==> src/rtl/lc3b_types.sv <==
// Shared type definitions for the LC-3b pipelined core.
package lc3b_types;

    typedef logic [127:0] lc3b_c_line;

    typedef enum logic [1:0] {
        ARB_IDLE    = 2'd0,
        ARB_SERVE_I = 2'd1,
        ARB_SERVE_D = 2'd2
    } arb_state_t;

    typedef enum logic {
        REQ_I = 1'b0,
        REQ_D = 1'b1
    } arb_req_t;

endpackage

==> src/rtl/cache_arbiter.sv <==
// Shares the physical-memory port between the icache and the dcache.
// One cache is granted at a time, and that cache's line request is steered to memory.
// Simultaneous demand alternates between the caches, using the last grant.
//
// state        | meaning
// -------------+---------------------------------------------------------
// ARB_IDLE     | no grant; samples fresh requests; memory port quiet
// ARB_SERVE_I  | icache owns memory; line read at i_address until pmem_resp
// ARB_SERVE_D  | dcache owns memory; writeback or fill at d_address until pmem_resp
module cache_arbiter
    import lc3b_types::*;
#(
    parameter int ADDR_W = 16,
    parameter int LINE_W = 128
) (
    input  logic              clk,
    input  logic              rst,

    input  logic              i_read,
    input  logic [ADDR_W-1:0] i_address,
    output logic [LINE_W-1:0] i_rdata,
    output logic              i_resp,

    input  logic              d_read,
    input  logic              d_write,
    input  logic [ADDR_W-1:0] d_address,
    input  logic [LINE_W-1:0] d_wdata,
    output logic [LINE_W-1:0] d_rdata,
    output logic              d_resp,

    output logic              pmem_read,
    output logic              pmem_write,
    output logic [ADDR_W-1:0] pmem_address,
    output logic [LINE_W-1:0] pmem_wdata,
    input  logic [LINE_W-1:0] pmem_rdata,
    input  logic              pmem_resp
);

    arb_state_t r_state;
    arb_state_t w_next_state;
    arb_req_t   r_last_grant;
    arb_req_t   w_next_grant;
    logic       w_d_req;

    assign w_d_req = d_read | d_write;

    // State and last-grant registers; reset leaves last_grant at I so D wins the first conflict
    always_ff @(posedge clk) begin
        if (rst) begin
            r_state      <= ARB_IDLE;
            r_last_grant <= REQ_I;
        end else begin
            r_state      <= w_next_state;
            r_last_grant <= w_next_grant;
        end
    end

    // Next-state: grant from IDLE, release on pmem_resp; pmem_resp in IDLE is ignored
    always_comb begin
        w_next_state = r_state;
        w_next_grant = r_last_grant;
        case (r_state)
            ARB_IDLE: begin
                if (i_read && w_d_req) begin
                    if (r_last_grant == REQ_I) begin
                        w_next_state = ARB_SERVE_D;
                        w_next_grant = REQ_D;
                    end else begin
                        w_next_state = ARB_SERVE_I;
                        w_next_grant = REQ_I;
                    end
                end else if (i_read) begin
                    w_next_state = ARB_SERVE_I;
                    w_next_grant = REQ_I;
                end else if (w_d_req) begin
                    w_next_state = ARB_SERVE_D;
                    w_next_grant = REQ_D;
                end
            end
            ARB_SERVE_I: begin
                if (pmem_resp) w_next_state = ARB_IDLE;
            end
            ARB_SERVE_D: begin
                if (pmem_resp) w_next_state = ARB_IDLE;
            end
            default: begin
                w_next_state = ARB_IDLE;
            end
        endcase
    end

    // Memory-port outputs decoded from the registered state; a dcache read+write counts as a write
    always_comb begin
        pmem_read    = 1'b0;
        pmem_write   = 1'b0;
        pmem_address = '0;
        pmem_wdata   = '0;
        case (r_state)
            ARB_SERVE_I: begin
                pmem_read    = 1'b1;
                pmem_address = i_address;
            end
            ARB_SERVE_D: begin
                pmem_address = d_address;
                if (d_write) begin
                    pmem_write = 1'b1;
                    pmem_wdata = d_wdata;
                end else begin
                    pmem_read  = 1'b1;
                end
            end
            default: begin
                pmem_read    = 1'b0;
            end
        endcase
    end

    // Response gating: only the granted cache sees pmem_resp; the line data is shared
    assign i_resp  = pmem_resp && (r_state == ARB_SERVE_I);
    assign d_resp  = pmem_resp && (r_state == ARB_SERVE_D);
    assign i_rdata = pmem_rdata;
    assign d_rdata = pmem_rdata;

endmodule

==> config.mk <==
export PLATFORM = ihp-sg13g2
export DESIGN_NAME = cache_arbiter
export DESIGN_NICKNAME = d
export VERILOG_FILES = /design/src/rtl/lc3b_types.sv /design/src/rtl/cache_arbiter.sv
export SDC_FILE = /design/constraint.sdc
export NUM_CORES = 1
export LEC_CHECK = 0
export ABC_AREA = 1
export BUFFER_PORTS_ARGS = -buffer_cell sg13g2_buf_2
export CORE_AREA = 24 24 213 216
export CTS_BUF_LIST = sg13g2_buf_8
export CTS_CLUSTER_SIZE = 8
export DETAILED_ROUTE_END_ITERATION = 10
export DIE_AREA = 0 0 237 240
export PLACE_DENSITY_LB_ADDON = 0.2
export SYNTH_ARGS = -nofsm -noshare
export SYNTH_HDL_FRONTEND = slang
export SYNTH_SLANG_ARGS = --single-unit
==> constraint.sdc <==
create_clock -name clk -period 1.5 [get_ports clk]
set_clock_uncertainty 0.2 [all_clocks]
set_input_delay 0.3 -clock clk [delete_from_list [all_inputs] [get_ports clk]]
set_output_delay 0.3 -clock clk [all_outputs]
set_load 0.03 [all_outputs]
==> reports/metrics.yaml, run 1 <==
hold_path:
  min_from: "rst"
  hold_path_end: "r_state[0]"
  holdPathStages: 2
  hp-class: "in -> reg"
timing:
  final-setup-viol-count: 1
  max_slew.worst_pin.slew_ps: 131
  fin_crit_sh_pct: 100
  relSlewSlack_pct: 94.8
  slew_viol_final: 0
  fin_ws_ps: -6.74
  fin_crit_ps: 1510
  hold_viol_final: 0
  fin_tns_setup_ps: -6.74
  rsz0062_at_grt: "yes"
  fmax_mhz: 664
  drv_fanout: 0
floorplan:
  fp.coreArea_um2: 35700
  tap_cells: 0
  pin_count: 698
  die_x_um: 237
  dieArea_um2: 56900
  placement_rows: 50
  fp.dieH_um: 240
  floorplan.initialDensity_pct: 13.4
cells_and_area:
  layout_common_cells: "buf_2 (196), buf_8 (132), nor2b_2 (122), inv_1 (23), nand2_1 (21)"
  drive_gt1_share_pct: 83.6
  multiInputGateArea_um2: 2050
  final_cells: 580
  regArea_um2: 149
  layout.nets: 875
  final_util_pct: 23.2
  area_growth_pct: 73.1
  fin_area_um2: 8270
  final_common_cell: "buf_2"
  n_antenna_cell: 0
  fill_cells: 2479
worst_setup_path:
  r2r_start: "r_state[1]"
  cp_slowest_cell: "dfrbpq_2"
  worst_r2r_path_depth: 7
  r2r_end: "r_state[1]"
  cp_common_cell: "buf_16"
  crit_family: "buffers and inverters"
  cp_cell_sequence: "inv_2 > nor2_2 > inv_2 > nor2_2 > inv_4 > buf_16 > buf_16 > buf_16 > nor2b_2 > buf_8"
  critical_path.max_fanout: 8
  crit_type: "reg -> out"
  worstSetupEndpointType: "output port"
  critPathMaxStageDelay_ps: 180
  reg2reg_setup_slack_ps: 530
  start_kind: "register"
  crit_buf_inv: 7
  worst_ep_required_time_ps: 1000
  worstPathArrival_ps: 1010
global_routing:
  overflow: 0
  grt_max_degree: 9
  grt_pass1_vias: 3298
  track_usage_pct: 5.33
  grt_first_pass_wirelength_um: 31900
  antenna_found_initial: 0
synth:
  synthXorXnorAreaFrac_pct: 0
  synthSimpleGateAreaFrac_pct: 39.1
  ys_seq_area_share_pct: 3.08
  netlist_instances: 483
  synth_comb_area_leader: "buffers and inverters"
  synth_seq_cells: 3
  yosys-mux-area-fraction_pct: 0
  yosysWarnings: 1
  syn-cell-area_um2: 4780
  synth_compound_area_share_pct: 3.61
  synth_cell_types: 14
  synthTopCellsByArea: "buf_1 (39%), nor2b_2 (32%), buf_16 (10%)"
  synth_top_area_cell: "buf_1"
  avgSynthCellArea_um2: 9.89
  synth_top_area_share_pct: 39.2
routing:
  drt_first_pass_iters: 4
  first_iter_violations: 93
  antenna_left: 0
  drc_errors: 0
  dr_total_vias: 2812
  wire_per_inst_um: 43.6
  via_per_inst: 4.85
  routed_wl_um: 25300
clock_tree:
  clock_path_buffers: 2
  h-tree-depth: 1
  clkTransAtPathRegs_ps: 20
  cts_tree: "done"
  clock_latency_ps: 120
  cts_sinks: 3
  cts-root-buf: "buf_8"
  numCtsBuffers: 3
pwr:
  p_int_uw: 1060
  cellPowerDensity_nw_per_um2: 199
  clkPwrFrac_pct: 11.3
  ir_worst_vdd_mv: 2.95
  leakage_uw: 1.84
  power_switching_uw: 587
  p_seq_share_pct: 7.6
  power_frac_comb_pct: 81.2
  p_sw_share_pct: 35.6
place:
  placed_cell_area_um2: 5850
  dp.cells: 565
  numPortBuffers: 313
  dp_slack_ps: -33.0
  hpwlAfterDp_um: 21900
  place.gp.congestion: 0.651
job:
  cap_violations: 0
outcome:
  violations: "negative setup slack"
  run_status: "finished with violations"
## cells in the mapped netlist
library cell / count
tiehi: 1
inv_1: 22
nor2_1: 7
inv_2: 3
a21oi_1: 1
nor2b_1: 13
dfrbpq_1: 3
nand2_1: 21
buf_16: 11
o21ai_1: 18
buf_8: 3
buf_1: 258
nor2b_2: 120
nor2_2: 2
## area by class of cell
class,count,area share (%)
Clock buffer,3,0.856
Clock inverter,1,0.0658
Inverter,25,1.76
Multi-Input combinational cell,182,24.7
Sequential cell,3,1.80
Tie cell,3,0.263
Timing Repair Buffer,363,70.5
## sequential cells by signal, indices dropped and copies added, names as in the netlist
signal	cells
r_last_grant	1
r_state	2
## logic make-up (layout without fill, tap and decap cells)
logic type      Yosys count  in the layout
buf+inv                 297            392
simple gates            163            163
compound gates           19             19
flops                     3              3
other cells               1              3
## worst register-to-register path, delay by kind of cell, from the launching register on
family,cells,stage delay (ps)
AND/OR/NAND/NOR,4,250
buffers and inverters,3,220
flip-flops,1,180
## power groups by stage
stage / combinational [uW] / sequential [uW] / clock [uW]
detailed placement: 972 / 124 / 0
floorplan: 1080 / 124 / 0
global route: 1410 / 125 / 196
finish: 1340 / 124 / 186
global placement: 981 / 124 / 0
CTS: 1200 / 124 / 187
## worst max-delay path by stage
stage | slack, ps | endpoint | startpoint | cells after the start
after floorplan | 40 | pmem_wdata[100] | r_state[1] | 8
after global placement | -10 | pmem_wdata[1] | d_write | 8
after detailed placement | -30 | pmem_wdata[36] | d_write | 8
after CTS | -50 | pmem_wdata[68] | r_state[1] | 10
after global routing | -110 | pmem_wdata[68] | r_state[1] | 10
final | -7 | pmem_wdata[82] | r_state[1] | 10
## what timing repair did
action,CTS,global route
gates resized for setup,202,90
setup buffers,8,4
hold buffers,0,0
pin swaps,2,2
endpoints found under the setup margin,108,142
## through the flow
| stage | hold slack (ps) | total power [uW] |
|---|---|---|
| floorplan | 105 | 1200 |
| finish | 109 | 1650 |
| CTS | 113 | 1510 |
| global route | 118 | 1730 |
| global placement | 126 | 1110 |
| detailed placement | 129 | 1100 |
## metal layers
metal   part of all wire, %  GRT usage, %  wire (um)
Metal2                   42          9.32      10500
Metal3                   58          11.6      14700
Metal4                 0.13        0.0682         32
Metal5                    0             0          0
Power figures use the tool's default switching activity.
==> run 2, diff against run 1 <==
--- a/config.mk
+++ b/config.mk
@@ -8,7 +8,7 @@
 export ABC_AREA = 1
 export BUFFER_PORTS_ARGS = -buffer_cell sg13g2_buf_2
 export CORE_AREA = 24 24 213 216
-export CTS_BUF_LIST = sg13g2_buf_8
+export CTS_BUF_LIST = sg13g2_buf_4
 export CTS_CLUSTER_SIZE = 8
 export DETAILED_ROUTE_END_ITERATION = 10
 export DIE_AREA = 0 0 237 240
==> run 2 against run 1 <==
Critical path depth unchanged. Setup slack got worse by 54 ps. The flow still finishes with violations (negative setup slack). Fmax decreased by 3.5%. Total power decreased by 5.4%. Clock-buffer cell count unchanged. Hold slack got worse by 36 ps. Final cell count decreased by 0.52%. Clock power decreased by 45%. Utilization decreased by 0.051 points. Sequential power about the same. Largest power group unchanged.
==> reports/metrics.yaml, run 2 (same netlist as run 1, synthesis figures left out) <==
outcome:
  run_status: "finished with violations"
  violations: "negative setup slack"
global_routing:
  overflow: 0  # unchanged
  grt_pass1_vias: 3303  # +0.15%
  grt_max_degree: 9  # unchanged
  grt_first_pass_wirelength_um: 32000  # +0.54%
  antenna_found_initial: 0  # unchanged
  track_usage_pct: 5.37  # +0.034 points
timing:
  final-setup-viol-count: 81  # +80
  rsz0062_at_grt: "yes"
  relSlewSlack_pct: 94.7  # about the same
  max_slew.worst_pin.slew_ps: 132  # +0.949 ps
  hold_viol_final: 0  # unchanged
  fmax_mhz: 641  # -3.5%
  slew_viol_final: 0  # unchanged
  fin_ws_ps: -61.2  # -54.5 ps
  drv_fanout: 0  # unchanged
  fin_crit_sh_pct: 104  # +3.6 points
  fin_crit_ps: 1560  # +54.5 ps
pwr:
  power_uw: 1560  # -5.4%
  leakage_uw: 1.84  # about the same
  cellPowerDensity_nw_per_um2: 189  # -5.1%
  ir_worst_vdd_mv: 2.08  # -30%
floorplan:
  tap_cells: 0  # unchanged
  dieArea_um2: 56900  # unchanged
  placement_rows: 50  # unchanged
  floorplan.initialDensity_pct: 13.4  # unchanged
  fp.dieH_um: 240  # unchanged
  fp.coreArea_um2: 35700  # unchanged
  die_x_um: 237  # unchanged
  pin_count: 698  # unchanged
worst_setup_path:
  r2r_start: "r_state[1]"
  r2r_end: "r_last_grant"
  crit_type: "reg -> out"
  crit_buf_inv: 7  # unchanged
  critical_path.max_fanout: 7  # -1
  critPathMaxStageDelay_ps: 190  # about the same
  crit_family: "buffers and inverters"
  worst_ep_required_time_ps: 1000  # about the same
  worstSetupEndpointType: "output port"
  cp_cell_sequence: "inv_2 > nor2_2 > inv_2 > nor2_2 > inv_4 > buf_16 > buf_16 > buf_16 > nor2b_2 > buf_8"
  reg2reg_setup_slack_ps: 550  # +20 ps
  cp_common_cell: "buf_16"
  worst_r2r_path_depth: 5  # -2
  start_kind: "register"
  cp_slowest_cell: "dfrbpq_2"
  worstPathArrival_ps: 1060  # +50 ps
clock_tree:
  clock_latency_ps: 150  # +30 ps
  numCtsBuffers: 3  # unchanged
  h-tree-depth: 1  # unchanged
  clock_path_buffers: 2  # unchanged
  ctsHoldBuffers: 0  # unchanged
  clkTransAtPathRegs_ps: 30  # about the same
  cts_sinks: 3  # unchanged
  cts_tree: "done"
  cts-root-buf: "buf_4"
routing:
  antenna_left: 0  # unchanged
  routed_wl_um: 25200  # -0.37%
  dr_total_vias: 2786  # -0.92%
  first_iter_violations: 94  # +1.1%
  via_per_inst: 4.83  # -0.41%
  drc_errors: 0  # unchanged
  drt_first_pass_iters: 4  # unchanged
  wire_per_inst_um: 43.7  # +0.15%
cells_and_area:
  layout_common_cells: "buf_2 (193), buf_8 (128), nor2b_2 (122), inv_1 (23), nand2_1 (21)"
  n_antenna_cell: 0  # unchanged
  fill_cells: 2478  # -0.040%
  top_register: "r_state"
  area_growth_pct: 72.7
  final_common_cell: "buf_2"
  fin_area_um2: 8250  # -0.22%
  layout.nets: 872  # -0.34%
  largest_reg_flops: 2  # unchanged
  top_regs: "r_state x2, r_last_grant x1"
  final_cells: 577  # -0.52%
  drive_gt1_share_pct: 83.9  # +0.26 points
  final_util_pct: 23.1  # -0.051 points
place:
  placed_cell_area_um2: 5850  # unchanged
  dp.cells: 565  # unchanged
  numPortBuffers: 313  # unchanged
  hpwlAfterDp_um: 21900  # unchanged
  place.gp.congestion: 0.651  # unchanged
hold_path:
  hold_path_end: "r_state[0]"
  hp-class: "in -> reg"
  min_from: "rst"
  holdPathStages: 2  # unchanged
job:
  cap_violations: 0  # unchanged
==> run 2: changes by cell type in the layout (fill, tap and decap cells not counted), sizes merged <==
cell / change
buf: -3
==> run 2: what timing repair did <==
item	CTS	global route
setup buffers	8	2
resized for setup	248	46
cloned	0	0
pin swaps	2	2
endpoints found under the setup margin	133	145
==> run 2: worst max path at each step <==
| stage | from | to | slack (ps) | cells after the start |
|---|---|---|---|---|
| 2_1_floorplan | r_state[1] | pmem_wdata[100] | 40 | 8 |
| 3_3_place_gp | d_write | pmem_wdata[1] | -10 | 8 |
| 3_5_place_dp | d_write | pmem_wdata[36] | -30 | 8 |
| 4_1_cts | r_state[1] | pmem_wdata[68] | -90 | 10 |
| 5_1_grt | r_state[1] | pmem_wdata[68] | -150 | 10 |
| 6_report | r_state[1] | pmem_wdata[68] | -60 | 10 |
==> run 2: per-stage QoR <==
step           setup WS, ps  hold WS [ps]  setup TNS (ps)
3_3_place_gp          -11.9           126           -73.9
4_1_cts               -94.3          76.7           -7870
3_5_place_dp          -33.0           129            -357
5_1_grt                -149          76.8          -13150
6_report              -61.2          72.3           -1930
2_1_floorplan          44.3           105               0
==> run 2: worst reg2reg max path, stage by stage (launching register included) <==
cell	delay, ps
dfrbpq_2	180
buf_1	70
nor2_1	120
nor2b_1	130
o21ai_1	60
nor2b_1	50
==> run 2: report_power, final <==
part           internal [uW]  total (uW)  switching [uW]
Combinational            786        1330             547
Clock                   74.5         103            26.7
Sequential               121         124            3.43
Total                    981        1560             577
==> run 2: layer usage <==
metal   global-route usage, %  routed length [um]  vias up
Metal1                      -                   -     1363
Metal2                   9.45               10500     1411
Metal3                   11.6               14700       12
Metal4                 0.0682                  40        0
Metal5                      0                   0        -
==> run 2: area by class of cell <==
type	count	area (um2)	area share, %
clock buffers	3	43.5	0.528
clock inverters	1	5.44	0.0660
inverters	25	145	1.76
multi-input cells	182	2050	24.8
flip-flops and latches	3	149	1.80
tie cells	3	21.8	0.264
repair buffers	360	5840	70.8
==> run 3, diff against run 2 <==
--- a/config.mk
+++ b/config.mk
@@ -5,13 +5,13 @@
 export SDC_FILE = /design/constraint.sdc
 export NUM_CORES = 1
 export LEC_CHECK = 0
-export ABC_AREA = 1
 export BUFFER_PORTS_ARGS = -buffer_cell sg13g2_buf_2
-export CORE_AREA = 24 24 213 216
+export CAP_MARGIN = 15
+export CORE_AREA = 24 24 217 220
 export CTS_BUF_LIST = sg13g2_buf_4
 export CTS_CLUSTER_SIZE = 8
 export DETAILED_ROUTE_END_ITERATION = 10
-export DIE_AREA = 0 0 237 240
+export DIE_AREA = 0 0 241 244
 export PLACE_DENSITY_LB_ADDON = 0.2
 export SYNTH_ARGS = -nofsm -noshare
 export SYNTH_HDL_FRONTEND = slang
==> run 3 against run 2 <==
Flip-flop and latch count stayed put. Critical path type unchanged. Design area decreased by 7.3%. Final cell count decreased by 4.7%. Synthesized cell count is 4.3% lower. Fmax up 1.3%. The flow still finishes with violations (negative setup slack). Sequential power barely moved. Combinational power decreased by 14%. Setup slack better by 20 ps. Sequential share of layout area grew 0.12 points. Global-route usage decreased by 0.36 points. Clock-buffer cell count did not move. Largest power group unchanged.
==> reports/metrics.yaml, run 3 <==
outcome:
  run_status: "finished with violations"
  violations: "negative setup slack"
worst_setup_path:
  worstPathArrival_ps: 1040  # -20 ps
  critical_path.max_fanout: 8  # +1
  critPathMaxStageDelay_ps: 180  # about the same
  cp_cell_sequence: "nor2b_2 > and2_2 > buf_16 > buf_8 > buf_8 > and2_1 > buf_8"
  start_kind: "register"
  worstSetupEndpointType: "output port"
  worst_ep_required_time_ps: 1000  # about the same
  cp_common_cell: "buf_8"
  startpoint: "r_state[1]"
  r2r_start: "r_state[0]"
  cp_slowest_cell: "dfrbpq_1"
  crit_type: "reg -> out"
clock_tree:
  cts-root-buf: "buf_4"
  numCtsBuffers: 3  # unchanged
  clock_latency_ps: 160  # about the same
  h-tree-depth: 1  # unchanged
  cts_tree: "done"
  clock_path_buffers: 2  # unchanged
  clkTransAtPathRegs_ps: 30  # about the same
  cts_sinks: 3  # unchanged
synth:
  yosysMostFrequentCell: "buf_1"
  synth_common_cells: "buf_1 (258), and2_1 (132), inv_1 (19)"
  synth_top_area_share_pct: 43.8  # +4.6 points
  ys.flop_type: "dfrbpq_1"
  ys_seq_area_share_pct: 3.44  # +0.36 points
  yosysWarnings: 1  # unchanged
  synthTopCellsByArea: "buf_1 (44%), and2_1 (28%), buf_16 (12%)"
  avgSynthCellArea_um2: 9.25  # -6.5%
  synth_top_area_cell: "buf_1"
  synth_cell_types: 19  # +5
  synth_seq_cells: 3  # unchanged
  netlist_instances: 462  # -4.3%
  syn-cell-area_um2: 4270  # -11%
cells_and_area:
  top_regs: "r_state x2, r_last_grant x1"
  final_cells: 550  # -4.7%
  final_common_cell: "buf_2"
  regArea_um2: 147  # -1.2%
  layout_common_cells: "buf_2 (189), buf_8 (145), and2_1 (115), inv_1 (20), and2_2 (17)"
  layout.nets: 845  # -3.1%
  largest_reg_flops: 2  # unchanged
  fill_cells: 2645  # +6.7%
  final_util_pct: 20.6  # -2.6 points
  drive_gt1_share_pct: 66.9  # -17 points
  top_register: "r_state"
  area_growth_pct: 79.0
  n_antenna_cell: 0  # unchanged
  multiInputGateArea_um2: 1560  # -24%
timing:
  drv_fanout: 0  # unchanged
  slew_viol_final: 0  # unchanged
  relSlewSlack_pct: 94.5  # -0.27 points
  rsz0062_at_grt: "yes"
  final-setup-viol-count: 97  # +20%
  hold_slack_ps: 70.8  # -1.53 ps
  fin_ws_ps: -41.0  # +20.2 ps
  fin_tns_setup_ps: -2480  # -554 ps
  fin_crit_ps: 1540  # -20.2 ps
  hold_viol_final: 0  # unchanged
  fmax_mhz: 649  # +1.3%
  fin_crit_sh_pct: 103  # -1.3 points
  max_slew.worst_pin.slew_ps: 139  # +6.74 ps
floorplan:
  placement_rows: 51  # +2.0%
  fp.dieH_um: 244  # +1.7%
  pin_count: 698  # unchanged
  dieArea_um2: 58800  # +3.4%
  die_x_um: 241  # +1.7%
  fp.coreArea_um2: 37200  # +4.3%
  floorplan.initialDensity_pct: 11.5  # -1.9 points
  tap_cells: 0  # unchanged
global_routing:
  globalRoutemetal3Util_pct: 10.6  # -1.0 points
  grt_use_metal4_pct: 0.473  # +0.40 points
  grt_max_degree: 9  # unchanged
  grt_pass1_vias: 3202  # -3.1%
  track_usage_pct: 5.01  # -0.36 points
  grt-busiest-layer: "Metal3"
  grt_first_pass_wirelength_um: 31000  # -3.2%
  overflow: 0  # unchanged
  metal2_usage_pct: 8.65  # -0.80 points
  antenna_found_initial: 0  # unchanged
place:
  dp.cells: 545  # -3.5%
  numPortBuffers: 313  # unchanged
  hpwlAfterDp_um: 20800  # -5.2%
  place.gp.congestion: 0.645  # -0.98%
routing:
  routed_wl_um: 23900  # -5.0%
  first_iter_violations: 96  # +2.1%
  drc_errors: 0  # unchanged
  dr_total_vias: 2773  # -0.47%
  drt_first_pass_iters: 4  # unchanged
  antenna_left: 0  # unchanged
  via_per_inst: 5.04  # +4.4%
  wire_per_inst_um: 43.5  # -0.32%
job:
  cap_violations: 0  # unchanged
pwr:
  cellPowerDensity_nw_per_um2: 181  # -4.3%
  ir_worst_vdd_mv: 2.01  # -3.5%
  leakage_uw: 1.97  # +7.0%
hold_path:
  min_from: "rst"
  hp-class: "in -> reg"
-- run 3: cell count changes in the layout (fill, tap and decap cells not counted), sizes merged, moves of 3 or more --
| cell | change |
|---|---|
| a22oi | +16 |
| and2 | +132 |
| buf | -3 |
| inv | -6 |
| nand2 | -20 |
| nor2 | -9 |
| nor2b | -131 |
| o21ai | -17 |
| or2 | +3 |
-- run 3: area by class of cell --
class,count,share of cell area [%]
tie,3,0.285
timing repair buffer,357,75.4
clock buffer,3,0.569
multi-input combinational,164,20.4
sequential,3,1.92
clock inverter,1,0.0712
inverter,19,1.35
-- run 3: layer usage --
layer	vias to the layer above	routed length (um)	part of all wire, %
Metal1	1312	-	-
Metal2	1382	9530	40
Metal3	75	13900	58
Metal4	4	525	2.2
Metal5	-	4	0.017
-- run 3: kinds of logic (layout without fill, tap and decap cells) --
group                  count (synthesis)  in the layout  share of synthesized area, %
AND/OR/NAND/NOR                      142            142                          30.3
other                                  1              3                         0.170
buffers and inverters                294            380                          60.6
flip-flops                             3              3                          3.44
AO/OA/AOI/OAI                         22             22                          5.51
-- run 3: final timing paths --
| check | end | slack [ps] | cells past startpoint |
|---|---|---|---|
| setup / recovery | pmem_wdata[74] | -40 | 7 |
| hold / removal | r_last_grant | 70 | 2 |
| setup reg to reg | r_last_grant | 590 | 4 |
| hold reg to reg | r_last_grant | 120 | 2 |
-- run 3: critical path: cells and delay by family, from the launching register on --
kind                   cells  cell delay, ps
buffers and inverters      4             340
DFF                        1             180
and+or+nand+nor            3             360
-- run 3: stage by stage --
step	power, uW	setup slack [ps]	cell area [um2]
final	1380	-41.0	7650
after global routing	1460	-138	7650
after CTS	1360	-84.4	7470
after detailed placement	932	-24.2	5220
after global placement	944	-22.1	5220
after floorplan	1080	74.6	4290
-- run 3: repair_timing --
| item | 4_1_cts | 5_1_grt |
|---|---|---|
| setup buffers | 1 | 0 |
| hold buffers | 0 | 0 |
| gates resized for setup | 292 | 23 |
| setup endpoints to repair | 143 | 144 |
| pin swaps | 95 | 27 |
| gates cloned | 0 | 0 |
-- run 3: where the power goes --
group / internal [uW] / switching, uW
Sequential: 119 / 3.21
Clock: 74.6 / 30.2
Combinational: 671 / 483
Total: 865 / 516
